File: config.mk
export PLATFORM = ihp-sg13g2
export DESIGN_NAME = mem_arbiter_flat
export DESIGN_NICKNAME = d
export VERILOG_FILES = /design/src/rtl/mem_arbiter_pkg.sv /design/src/rtl/mem_arbiter_if.sv /design/src/rtl/mem_arbiter_store_align.sv /design/src/rtl/mem_arbiter.sv /design/src/flat_wrapper.sv
export SDC_FILE = /design/constraint.sdc
export NUM_CORES = 1
export LEC_CHECK = 0
export ABC_AREA = 1
export BUFFER_PORTS_ARGS = -buffer_cell sg13g2_buf_2
export CELL_PAD_IN_SITES_DETAIL_PLACEMENT = 1
export CELL_PAD_IN_SITES_GLOBAL_PLACEMENT = 1
export CORE_MARGIN = 24
export CORE_UTILIZATION = 37
export CTS_BUF_LIST = sg13g2_buf_2
export CTS_CLUSTER_DIAMETER = 50
export DETAILED_ROUTE_END_ITERATION = 10
export GPL_TIMING_DRIVEN = 0
export PLACE_DENSITY = 0.94
export SKIP_LAST_GASP = 1
export SYNTH_ARGS = -nofsm -noshare
export SYNTH_HDL_FRONTEND = slang
export SYNTH_HIERARCHICAL = 1
export SYNTH_SLANG_ARGS = --single-unit
File: constraint.sdc
create_clock -name clk -period 1.5 [get_ports clk]
set_input_delay 0.3 -clock clk [delete_from_list [all_inputs] [get_ports clk]]
set_output_delay 0.3 -clock clk [all_outputs]
set_load 0.02 [all_outputs]
File: src/rtl/mem_arbiter_pkg.sv
// Shared types and constants for the instruction/data memory arbiter.
package mem_arbiter_pkg;

  typedef enum logic [1:0] {
    IDLE  = 2'd0,
    IBUSY = 2'd1,
    DBUSY = 2'd2
  } arb_state_t;

  localparam logic [1:0] DW_NONE = 2'd0;
  localparam logic [1:0] DW_BYTE = 2'd1;
  localparam logic [1:0] DW_HALF = 2'd2;
  localparam logic [1:0] DW_WORD = 2'd3;

  typedef logic [3:0] strobe_t;

  localparam strobe_t STROBE_ALL = 4'hF;

  // Clear the byte offset so the memory only ever sees word addresses.
  function automatic logic [31:0] word_addr(input logic [31:0] addr);
    return {addr[31:2], 2'b00};
  endfunction

endpackage

File: src/rtl/mem_arbiter_if.sv
// Requester and memory-side signals of the arbiter, bundled as one interface.
// slave: the arbiter's view. master: the environment (requesters + memory).
interface mem_arbiter_if;
  import mem_arbiter_pkg::*;

  logic        iren;
  logic [31:0] iaddr;
  logic        iwait;
  logic [31:0] iload;

  logic        dren;
  logic [1:0]  dwen;
  logic [31:0] daddr;
  logic [31:0] dstore;
  logic        dwait;
  logic [31:0] dload;
  logic        dfault;

  logic        ram_ren;
  logic        ram_wen;
  strobe_t     ram_strobe;
  logic [31:0] ram_addr;
  logic [31:0] ram_store;
  logic [31:0] ram_load;
  logic        ram_ready;

  modport slave (
    input  iren, iaddr, dren, dwen, daddr, dstore, ram_load, ram_ready,
    output iwait, iload, dwait, dload, dfault,
           ram_ren, ram_wen, ram_strobe, ram_addr, ram_store
  );

  modport master (
    output iren, iaddr, dren, dwen, daddr, dstore, ram_load, ram_ready,
    input  iwait, iload, dwait, dload, dfault,
           ram_ren, ram_wen, ram_strobe, ram_addr, ram_store
  );

endinterface

File: src/rtl/mem_arbiter_store_align.sv
// Store lane alignment: byte enables, replicated store data and misalignment flag.
module store_align
  import mem_arbiter_pkg::*;
(
  input  logic [1:0]  dwen_i,
  input  logic [1:0]  addr_lo_i,
  input  logic [31:0] dstore_i,
  output strobe_t     strobe_o,
  output logic [31:0] store_o,
  output logic        misalign_o
);

  // Replicate the right-justified data so every candidate lane carries it.
  always_comb begin
    strobe_o   = '0;
    store_o    = '0;
    misalign_o = 1'b0;
    case (dwen_i)
      DW_BYTE: begin
        strobe_o = strobe_t'(4'b0001 << addr_lo_i);
        store_o  = {4{dstore_i[7:0]}};
      end
      DW_HALF: begin
        strobe_o   = strobe_t'(4'b0011 << addr_lo_i);
        store_o    = {2{dstore_i[15:0]}};
        misalign_o = addr_lo_i[0];
      end
      DW_WORD: begin
        strobe_o   = STROBE_ALL;
        store_o    = dstore_i;
        misalign_o = (addr_lo_i != 2'b00);
      end
      default: ;
    endcase
  end

endmodule

File: src/rtl/mem_arbiter.sv
// Arbitrates one single-port memory between instruction fetch and data access.
// Data has priority; a streak counter forces a fetch after DATA_STREAK
// consecutive data grants made while fetch was waiting.
//
//   state | meaning
//   IDLE  | arbitration cycle, no bus access, faulty data requests flagged
//   IBUSY | fetch owns the bus until ram_ready
//   DBUSY | data read/write owns the bus until ram_ready
module mem_arbiter
  import mem_arbiter_pkg::*;
#(
  parameter int unsigned DATA_STREAK = 4
) (
  input  logic           clk,
  input  logic           nrst,
  mem_arbiter_if.slave   bus
);

  localparam logic [3:0] STREAK_MAX = DATA_STREAK[3:0];

  arb_state_t  state_q, state_d;
  logic [3:0]  streak_q, streak_d;
  logic [31:0] addr_q, addr_d;
  strobe_t     strobe_q, strobe_d;
  logic [31:0] store_q, store_d;
  logic        wr_q, wr_d;

  strobe_t     sa_strobe;
  logic [31:0] sa_store;
  logic        sa_misalign;

  logic        d_valid;
  logic        d_fault;

  logic        iwait, dwait, dfault;
  logic [31:0] iload, dload;
  logic        ram_ren, ram_wen;
  strobe_t     ram_strobe;
  logic [31:0] ram_addr, ram_store;

  store_align u_store_align (
    .dwen_i     (bus.dwen),
    .addr_lo_i  (bus.daddr[1:0]),
    .dstore_i   (bus.dstore),
    .strobe_o   (sa_strobe),
    .store_o    (sa_store),
    .misalign_o (sa_misalign)
  );

  assign d_valid = bus.dren | (bus.dwen != DW_NONE);
  assign d_fault = (bus.dren & (bus.dwen != DW_NONE)) | sa_misalign;

  // Next-state, request latching, streak update and all bus/requester outputs.
  always_comb begin
    state_d    = state_q;
    streak_d   = streak_q;
    addr_d     = addr_q;
    strobe_d   = strobe_q;
    store_d    = store_q;
    wr_d       = wr_q;
    iwait      = bus.iren;
    dwait      = d_valid;
    dfault     = 1'b0;
    iload      = '0;
    dload      = '0;
    ram_ren    = 1'b0;
    ram_wen    = 1'b0;
    ram_strobe = '0;
    ram_addr   = '0;
    ram_store  = '0;

    case (state_q)
      IDLE: begin
        dfault = nrst & d_fault;
        dwait  = d_valid & ~dfault;
        if (!bus.iren) streak_d = '0;
        if (dfault) begin
          // A rejected data request also blocks fetch for this cycle.
        end else if (bus.iren && streak_q == STREAK_MAX) begin
          state_d  = IBUSY;
          streak_d = '0;
          addr_d   = word_addr(bus.iaddr);
          strobe_d = STROBE_ALL;
          store_d  = '0;
          wr_d     = 1'b0;
        end else if (d_valid) begin
          state_d  = DBUSY;
          if (bus.iren && streak_q != STREAK_MAX) streak_d = streak_q + 4'd1;
          addr_d   = word_addr(bus.daddr);
          strobe_d = bus.dren ? STROBE_ALL : sa_strobe;
          store_d  = bus.dren ? 32'h0 : sa_store;
          wr_d     = ~bus.dren;
        end else if (bus.iren) begin
          state_d  = IBUSY;
          streak_d = '0;
          addr_d   = word_addr(bus.iaddr);
          strobe_d = STROBE_ALL;
          store_d  = '0;
          wr_d     = 1'b0;
        end
      end

      IBUSY: begin
        ram_ren    = 1'b1;
        ram_strobe = strobe_q;
        ram_addr   = addr_q;
        iwait      = ~bus.ram_ready;
        if (bus.ram_ready) begin
          iload   = bus.ram_load;
          state_d = IDLE;
        end
      end

      DBUSY: begin
        ram_ren    = ~wr_q;
        ram_wen    = wr_q;
        ram_strobe = strobe_q;
        ram_addr   = addr_q;
        ram_store  = store_q;
        dwait      = ~bus.ram_ready;
        if (bus.ram_ready) begin
          dload   = bus.ram_load;
          state_d = IDLE;
        end
      end

      default: state_d = IDLE;
    endcase
  end

  // State and latched request; reset abandons any in-flight access.
  always_ff @(posedge clk) begin
    if (!nrst) begin
      state_q  <= IDLE;
      streak_q <= '0;
      addr_q   <= '0;
      strobe_q <= '0;
      store_q  <= '0;
      wr_q     <= 1'b0;
    end else begin
      state_q  <= state_d;
      streak_q <= streak_d;
      addr_q   <= addr_d;
      strobe_q <= strobe_d;
      store_q  <= store_d;
      wr_q     <= wr_d;
    end
  end

  assign bus.iwait      = iwait;
  assign bus.iload      = iload;
  assign bus.dwait      = dwait;
  assign bus.dload      = dload;
  assign bus.dfault     = dfault;
  assign bus.ram_ren    = ram_ren;
  assign bus.ram_wen    = ram_wen;
  assign bus.ram_strobe = ram_strobe;
  assign bus.ram_addr   = ram_addr;
  assign bus.ram_store  = ram_store;

endmodule

File: src/flat_wrapper.sv
// flat-port wrapper written by rule: the top's interface ports become plain ports
module mem_arbiter_flat import mem_arbiter_pkg::*;
#(
  parameter int unsigned DATA_STREAK = 4
)
  (clk, nrst, bus_iren, bus_iaddr, bus_dren, bus_dwen, bus_daddr, bus_dstore, bus_ram_load, bus_ram_ready, bus_iwait, bus_iload, bus_dwait, bus_dload, bus_dfault, bus_ram_ren, bus_ram_wen, bus_ram_strobe, bus_ram_addr, bus_ram_store);
  mem_arbiter_if bus_i ();
  input  logic clk;
  input  logic nrst;
  input wire logic [$bits(bus_i.iren)-1:0] bus_iren;
  input wire logic [$bits(bus_i.iaddr)-1:0] bus_iaddr;
  input wire logic [$bits(bus_i.dren)-1:0] bus_dren;
  input wire logic [$bits(bus_i.dwen)-1:0] bus_dwen;
  input wire logic [$bits(bus_i.daddr)-1:0] bus_daddr;
  input wire logic [$bits(bus_i.dstore)-1:0] bus_dstore;
  input wire logic [$bits(bus_i.ram_load)-1:0] bus_ram_load;
  input wire logic [$bits(bus_i.ram_ready)-1:0] bus_ram_ready;
  output wire logic [$bits(bus_i.iwait)-1:0] bus_iwait;
  output wire logic [$bits(bus_i.iload)-1:0] bus_iload;
  output wire logic [$bits(bus_i.dwait)-1:0] bus_dwait;
  output wire logic [$bits(bus_i.dload)-1:0] bus_dload;
  output wire logic [$bits(bus_i.dfault)-1:0] bus_dfault;
  output wire logic [$bits(bus_i.ram_ren)-1:0] bus_ram_ren;
  output wire logic [$bits(bus_i.ram_wen)-1:0] bus_ram_wen;
  output wire logic [$bits(bus_i.ram_strobe)-1:0] bus_ram_strobe;
  output wire logic [$bits(bus_i.ram_addr)-1:0] bus_ram_addr;
  output wire logic [$bits(bus_i.ram_store)-1:0] bus_ram_store;
  assign bus_i.iren = bus_iren;
  assign bus_i.iaddr = bus_iaddr;
  assign bus_i.dren = bus_dren;
  assign bus_i.dwen = bus_dwen;
  assign bus_i.daddr = bus_daddr;
  assign bus_i.dstore = bus_dstore;
  assign bus_i.ram_load = bus_ram_load;
  assign bus_i.ram_ready = bus_ram_ready;
  assign bus_iwait = bus_i.iwait;
  assign bus_iload = bus_i.iload;
  assign bus_dwait = bus_i.dwait;
  assign bus_dload = bus_i.dload;
  assign bus_dfault = bus_i.dfault;
  assign bus_ram_ren = bus_i.ram_ren;
  assign bus_ram_wen = bus_i.ram_wen;
  assign bus_ram_strobe = bus_i.ram_strobe;
  assign bus_ram_addr = bus_i.ram_addr;
  assign bus_ram_store = bus_i.ram_store;
  mem_arbiter #(.DATA_STREAK(DATA_STREAK)) u_core (.clk(clk), .nrst(nrst), .bus(bus_i));
endmodule
==> impl_metrics.ini, run 1 <==
[outcome]
status = finished with violations
violations = max-fanout violations, negative setup slack

[timing]
fin_crit_ns = 1.59
tightestPinTransition_ns = 0.320
slew_headroom_pct = 87.2
tns_ns = -4.61
rsz0062_at_grt = yes
finalCritPeriodShare_pct = 106
setup_ws_ns = -0.0884
maxSlewViolCount = 0
hold_violations = 0
setup_violations = 141
fmax_mhz = 630
final.setup_skew_ns = 0.0167
drv_fanout = 1

[drt]
ant_nets = 0
vias = 7032
routedWlPerCell_um = 34.3
route.metal3.wl_mm = 17.1
drc = 0
drtPass1Iterations = 5
wl_metal4_mm = 2.30
drt_iter0_markers = 515
metal2Wirelength_mm = 23.6
viasPerCell = 5.60
wl_mm = 43.0

[global_routing]
grt_usage_pct = 10.8
use_metal4_pct = 0.194
grt_pass1_wl_mm = 53.6
grt_max_degree = 17
antenna_found_initial = 0
use_metal3_pct = 16.2
grt_pass1_vias = 6739
grt_use_metal2_pct = 28.0
grt_overflow_total = 0
grt-busiest-layer = Metal2

[worst_hold_path]
min-delay-path-class = in -> reg
hp-start = nrst

[logic_synthesis]
syn_inst = 792
netlist-cell-type-count = 28
synth_area_leader_cell = dfrbpq_1
ys.warnings.count = 5
syn_area_per_cell_sq_um = 12.7
synth_top_area_share_pct = 35.5
syn-cell-area_sq_um = 10100
synthMostInstantiatedCell = nand2_1
ys_seq_elements = 73
synth_area_leaders = dfrbpq_1, nand2_1, nor2b_1, nand2_2, a21oi_1
dominantRegCellSynth = dfrbpq_1
synth-seq-area-share_pct = 35.5
synth_commonest_cells = nand2_1, nor2b_1, nor2_1

[cts]
cts_made_buffers = 17
clkTransAtPathRegs_ns = 0.08
clockRootBuffer = buf_2
clk_path_buf_depth = 2
insertion_delay_ns = 0.37
h-tree-depth = 4
cts_tree = built
clock-sinks = 73

[setup_path]
crit_fanout = 5
required_ns = 1.20
worst-setup-path-type = reg -> out
slowest_delay_ns = 0.22
r2r-start = u_core/state_q[0]
start_kind = flop
worstPathArrival_ns = 1.29
crit_chain = inv_2, nor2_2, nand2_2, buf_8, buf_16, buf_16, nor2_2, buf_8
path_buf_inv = 5
critPathCaptureType = primary output
slowest_stage = dfrbpq_2
crit_path_start = u_core/state_q[1]
crit_family = buffers and inverters

[cells_and_area]
regArea_sq_um = 3580
fin_nets = 1385
fillers = 1894
stdcell_area_sq_um = 16400
multiInputGateArea_sq_um = 5590
drive_above_1_share_pct = 47.1
areaGrowthSynthToFinish_pct = 62.8
num_antenna_cells = 0

[power_and_ir_drop]
power_per_cell_area_nw_per_um2 = 320
peakVddDrop_uv = 5310
p_leak_nw = 656

[floorplanning]
io_pins = 272
core_sq_um = 26800
taps = 0
die_y_um = 213
die_w_um = 213
core.rowCount = 43
start_util_pct = 37.7
die_area_sq_um = 45400

[place]
post-dp-hpwl_mm = 29.4
gp_congestion = 0.634
post_dp_cell_area_sq_um = 13400
dp_slack_ns = -1.05
io_buffers = 266

[flow_run]
maxCapViolations = 0
-- routing by layer --
| metal | share of wire [%] | up-vias |
|---|---|---|
| Metal4 | 5.3 | 0 |
| Metal2 | 55 | 3379 |
| Metal1 | - | 3345 |
| Metal3 | 40 | 308 |
| Metal5 | 0 | - |
-- stage by stage --
step,std cells,util (%),hold WS [ns],power (mW)
floorplan,865,-,0.278,3.63
global placement,1131,48.7,0.288,4.00
detailed placement,1182,50.1,0.293,4.10
CTS,1239,55.0,0.132,4.95
global route,1255,61.3,0.0862,5.44
finish,1255,61.3,0.150,5.25
-- final timing paths --
kind	end	slack (ns)	depth (start not counted)
worst max register to register	u_core/addr_q[7]	0.05	11
worst max-delay path	bus_dload[23]	-0.09	8
worst min-delay path	u_core/strobe_q[2]	0.15	3
worst min register to register	u_core/addr_q[4]	0.31	2
-- cells in the final DEF (no fill, tap or decap), types with 9 or more instances in the layout --
cell type / count
buf_2: 223
nand2_1: 155
buf_8: 100
nor2_2: 83
nand2_2: 76
buf_1: 75
tiehi: 73
nor2b_1: 71
dfrbpq_1: 70
a21oi_1: 65
inv_1: 61
nand3_1: 53
nor2b_2: 41
buf_16: 23
o21ai_1: 23
buf_4: 17
nor2_1: 11
inv_2: 9
a21oi_2: 9
-- power breakdown --
part / total [mW] / switching (mW) / internal, mW
sequential: 2.83 / 0.0541 / 2.77
combinational: 1.70 / 0.836 / 0.861
clock: 0.724 / 0.489 / 0.235
-- worst min-delay path, delay by kind of cell --
kind	cells	cell delay [ns]
compound gates	1	0.06
buf+inv	1	0.09
simple gates	1	0.04
-- kinds of logic after synthesis --
kind of cell	after synthesis	synth area share (%)
simple gates	497	42.2
buf+inv	123	13.0
compound gates	97	9.21
flops	73	35.5
other cells	2	0.144
-- layout make-up --
class | count | area share, %
Multi-Input combinational cell | 594 | 34.1
Timing Repair Buffer | 368 | 30.3
Sequential cell | 73 | 21.8
Buffer | 53 | 6.64
Tie cell | 75 | 3.32
Inverter | 68 | 2.71
Clock buffer | 17 | 0.940
Clock inverter | 7 | 0.232
-- sequential cells by signal (all words and copies together) (netlist names) --
| register | flops |
|---|---|
| u_core/state_q | 2 |
| u_core/store_q | 32 |
| u_core/addr_q | 30 |
| u_core/streak_q | 4 |
| u_core/strobe_q | 4 |
| u_core/wr_q | 1 |
-- repair_timing --
item                       CTS  global route
gates cloned                 0             0
pin swaps                   10            22
hold buffers                 0             0
gates resized for setup    159           170
setup buffers               36            23
setup endpoints to repair  198           169
Power figures use the tool's default switching activity.
==> run 2: changes to the inputs <==
CTS_BUF_LIST = sg13g2_buf_8   (was sg13g2_buf_2)
SETUP_SLACK_MARGIN = 0.15   (was unset)
==> run 2 against run 1 <==
Effect of this change:
- the flow still finishes with violations (max-fanout violations, negative setup slack)
- non-clock buffer count up 37
- register-to-register slack lost 0.21 ns
- worst hold slack improved by 0.16 ns
- clock skew is 0.0070 ns lower
- cell count increased by 2.9%
- global-route usage rose by 2.1 points
- sequential cell count unchanged
- sequential share of layout area decreased by 3.2 points
- combinational power rose by 51%
- clock power is 110% higher
- critical endpoint is now u_core/strobe_q[3]
- largest cell class unchanged
==> impl_metrics.ini, run 2 (synthesis results as in run 1) <==
[outcome]
status = finished with violations
violations = max-fanout violations, negative setup slack

[setup_path]
crit_fanout = 8
slowest_stage = nand2b_2
critPathCaptureType = flop
slowest_delay_ns = 0.16
crit_chain = buf_16, buf_1, nand2_2, inv_4, buf_8, nor2_2, nor2_2, inv_1, nor2b_2, nor2b_2, nor2_2, buf_8, buf_16, buf_16, buf_16, buf_16, buf_1, nand2b_2, nor2_2, nor2_2
required_ns = 1.62
r2r_end = u_core/strobe_q[3]
crit_family = simple AND/OR/NAND/NOR gates
start_kind = input pin
r2r_cells = 13
path_buf_inv = 11
worstPathArrival_ns = 1.88
reg2reg_slack_ns = -0.16
r2r-start = u_core/state_q[0]
worst-setup-path-type = in -> reg

[cells_and_area]
fin_nets = 1422
final_cell_mix = buf_2, buf_8, nand2_2, nand2_1, nor2_2
final_core_util_pct = 71.9
num_antenna_cells = 0
largest_register_ffs = 32
drive_above_1_share_pct = 58.1
regMostFlops = u_core/store_q
reg_top3 = u_core/store_q x32, u_core/addr_q x30
final_common_cell = buf_2
areaGrowthSynthToFinish_pct = 90.9
multiInputGateArea_sq_um = 6140
fillers = 1665
regArea_sq_um = 3580

[timing]
finalCritPeriodShare_pct = 117
tightestPinTransition_ns = 0.299
final.setup_skew_ns = 0.00968
hold_violations = 0
drv_fanout = 1
maxSlewViolCount = 0
setup_ws_ns = -0.260
tns_ns = -9.69
setup_violations = 110
fmax_mhz = 568
fin_crit_ns = 1.76
slew_headroom_pct = 88.1
rsz0062_at_grt = yes

[flow_run]
maxCapViolations = 0

[global_routing]
grt_overflow_total = 0
grt_pass1_vias = 7439
grt_max_degree = 17
grt_usage_pct = 12.9
antenna_found_initial = 0
grt_pass1_wl_mm = 63.8

[cts]
clock-sinks = 73
insertion_delay_ns = 0.24
h-tree-depth = 4
cts_tree = built
cts_hold_buf = 0
cts_made_buffers = 17
clk_path_buf_depth = 2
clkTransAtPathRegs_ns = 0.03
clockRootBuffer = buf_8

[floorplanning]
die_y_um = 213
die_w_um = 213
taps = 0
core.rowCount = 43
die_area_sq_um = 45400
start_util_pct = 37.7
io_pins = 272
core_sq_um = 26800

[power_and_ir_drop]
netSwitchingPower_mw = 1.85
swShare_pct = 26.7
p_int_mw = 5.09
p_leak_nw = 554
comb_power_share_pct = 37.1
pwr-share-clk_pct = 21.6
peakVddDrop_uv = 8350
power_per_cell_area_nw_per_um2 = 361
total_power_mw = 6.94
seqPwrFrac_pct = 41.3

[place]
post-dp-hpwl_mm = 29.9
gp_congestion = 0.639
dp_slack_ns = -1.08
io_buffers = 266

[drt]
vias = 8126
routedWlPerCell_um = 43.5
route.metal3.wl_mm = 20.8
metal2Wirelength_mm = 29.3
drc = 0
wl_mm = 56.2
viasPerCell = 6.29
wl_metal4_mm = 6.04
drtPass1Iterations = 5
ant_nets = 0
drt_iter0_markers = 921

[worst_hold_path]
hold_depth = 2
min-delay-path-class = reg -> reg
holdPathEnd = u_core/store_q[11]
hp-start = u_core/store_q[11]
==> run 2: repair_timing <==
action	CTS	global route
pin swaps	53	58
gates resized for setup	321	266
setup buffers	52	34
setup endpoints to repair	202	206
==> run 2: power groups by stage <==
| stage | sequential [mW] | clock [mW] | combinational, mW |
|---|---|---|---|
| floorplan | 2.86 | 0 | 0.776 |
| global route | 2.87 | 1.58 | 2.66 |
| detailed placement | 2.87 | 0 | 1.23 |
| CTS | 2.85 | 1.43 | 1.92 |
| global placement | 2.87 | 0 | 1.14 |
| finish | 2.87 | 1.50 | 2.57 |
==> run 2: through the flow <==
stage	instances	cell area (sq um)	hold slack, ns
3_3_place_gp	1131	13000	0.289
3_5_place_dp	1182	13400	0.289
5_1_grt	1292	19200	0.289
4_1_cts	1258	16700	0.284
2_1_floorplan	865	10600	0.278
6_report	1292	19200	0.307
==> run 2: how the worst max path moves through the flow <==
| stage | startpoint | end | slack (ns) | cells past startpoint |
|---|---|---|---|---|
| 6_report | bus_dwen[1] | u_core/strobe_q[3] | -0.26 | 20 |
| 5_1_grt | bus_dwen[1] | u_core/strobe_q[3] | -0.29 | 20 |
| 4_1_cts | bus_dwen[1] | bus_dfault | -0.06 | 14 |
| 3_5_place_dp | bus_dwen[1] | u_core/store_q[3] | -1.08 | 18 |
| 3_3_place_gp | bus_dwen[1] | bus_dwait | -0.14 | 13 |
| 2_1_floorplan | bus_dwen[1] | bus_dwait | 0.16 | 11 |
==> run 2: worst min-delay path, stage by stage (launching register included) <==
cell	delay [ns]
dfrbpq_1	0.19
nand2_2	0.04
a21oi_2	0.04
==> run 2: cell type report <==
cell class	count	area share [%]
plain buffers	55	7.27
clock buffers	17	2.08
clock inverters	7	0.198
inverters	68	2.41
multi-input cells	594	31.9
flip-flops and latches	73	18.6
tie cells	75	2.83
repair buffers	403	34.7
==> run 2: metal layers <==
metal	global-route usage [%]	vias up	part of all wire (%)
Metal5	0	-	0.052
Metal4	0.651	9	11
Metal3	18.0	624	37
Metal2	34.8	4080	52
Metal1	-	3413	-
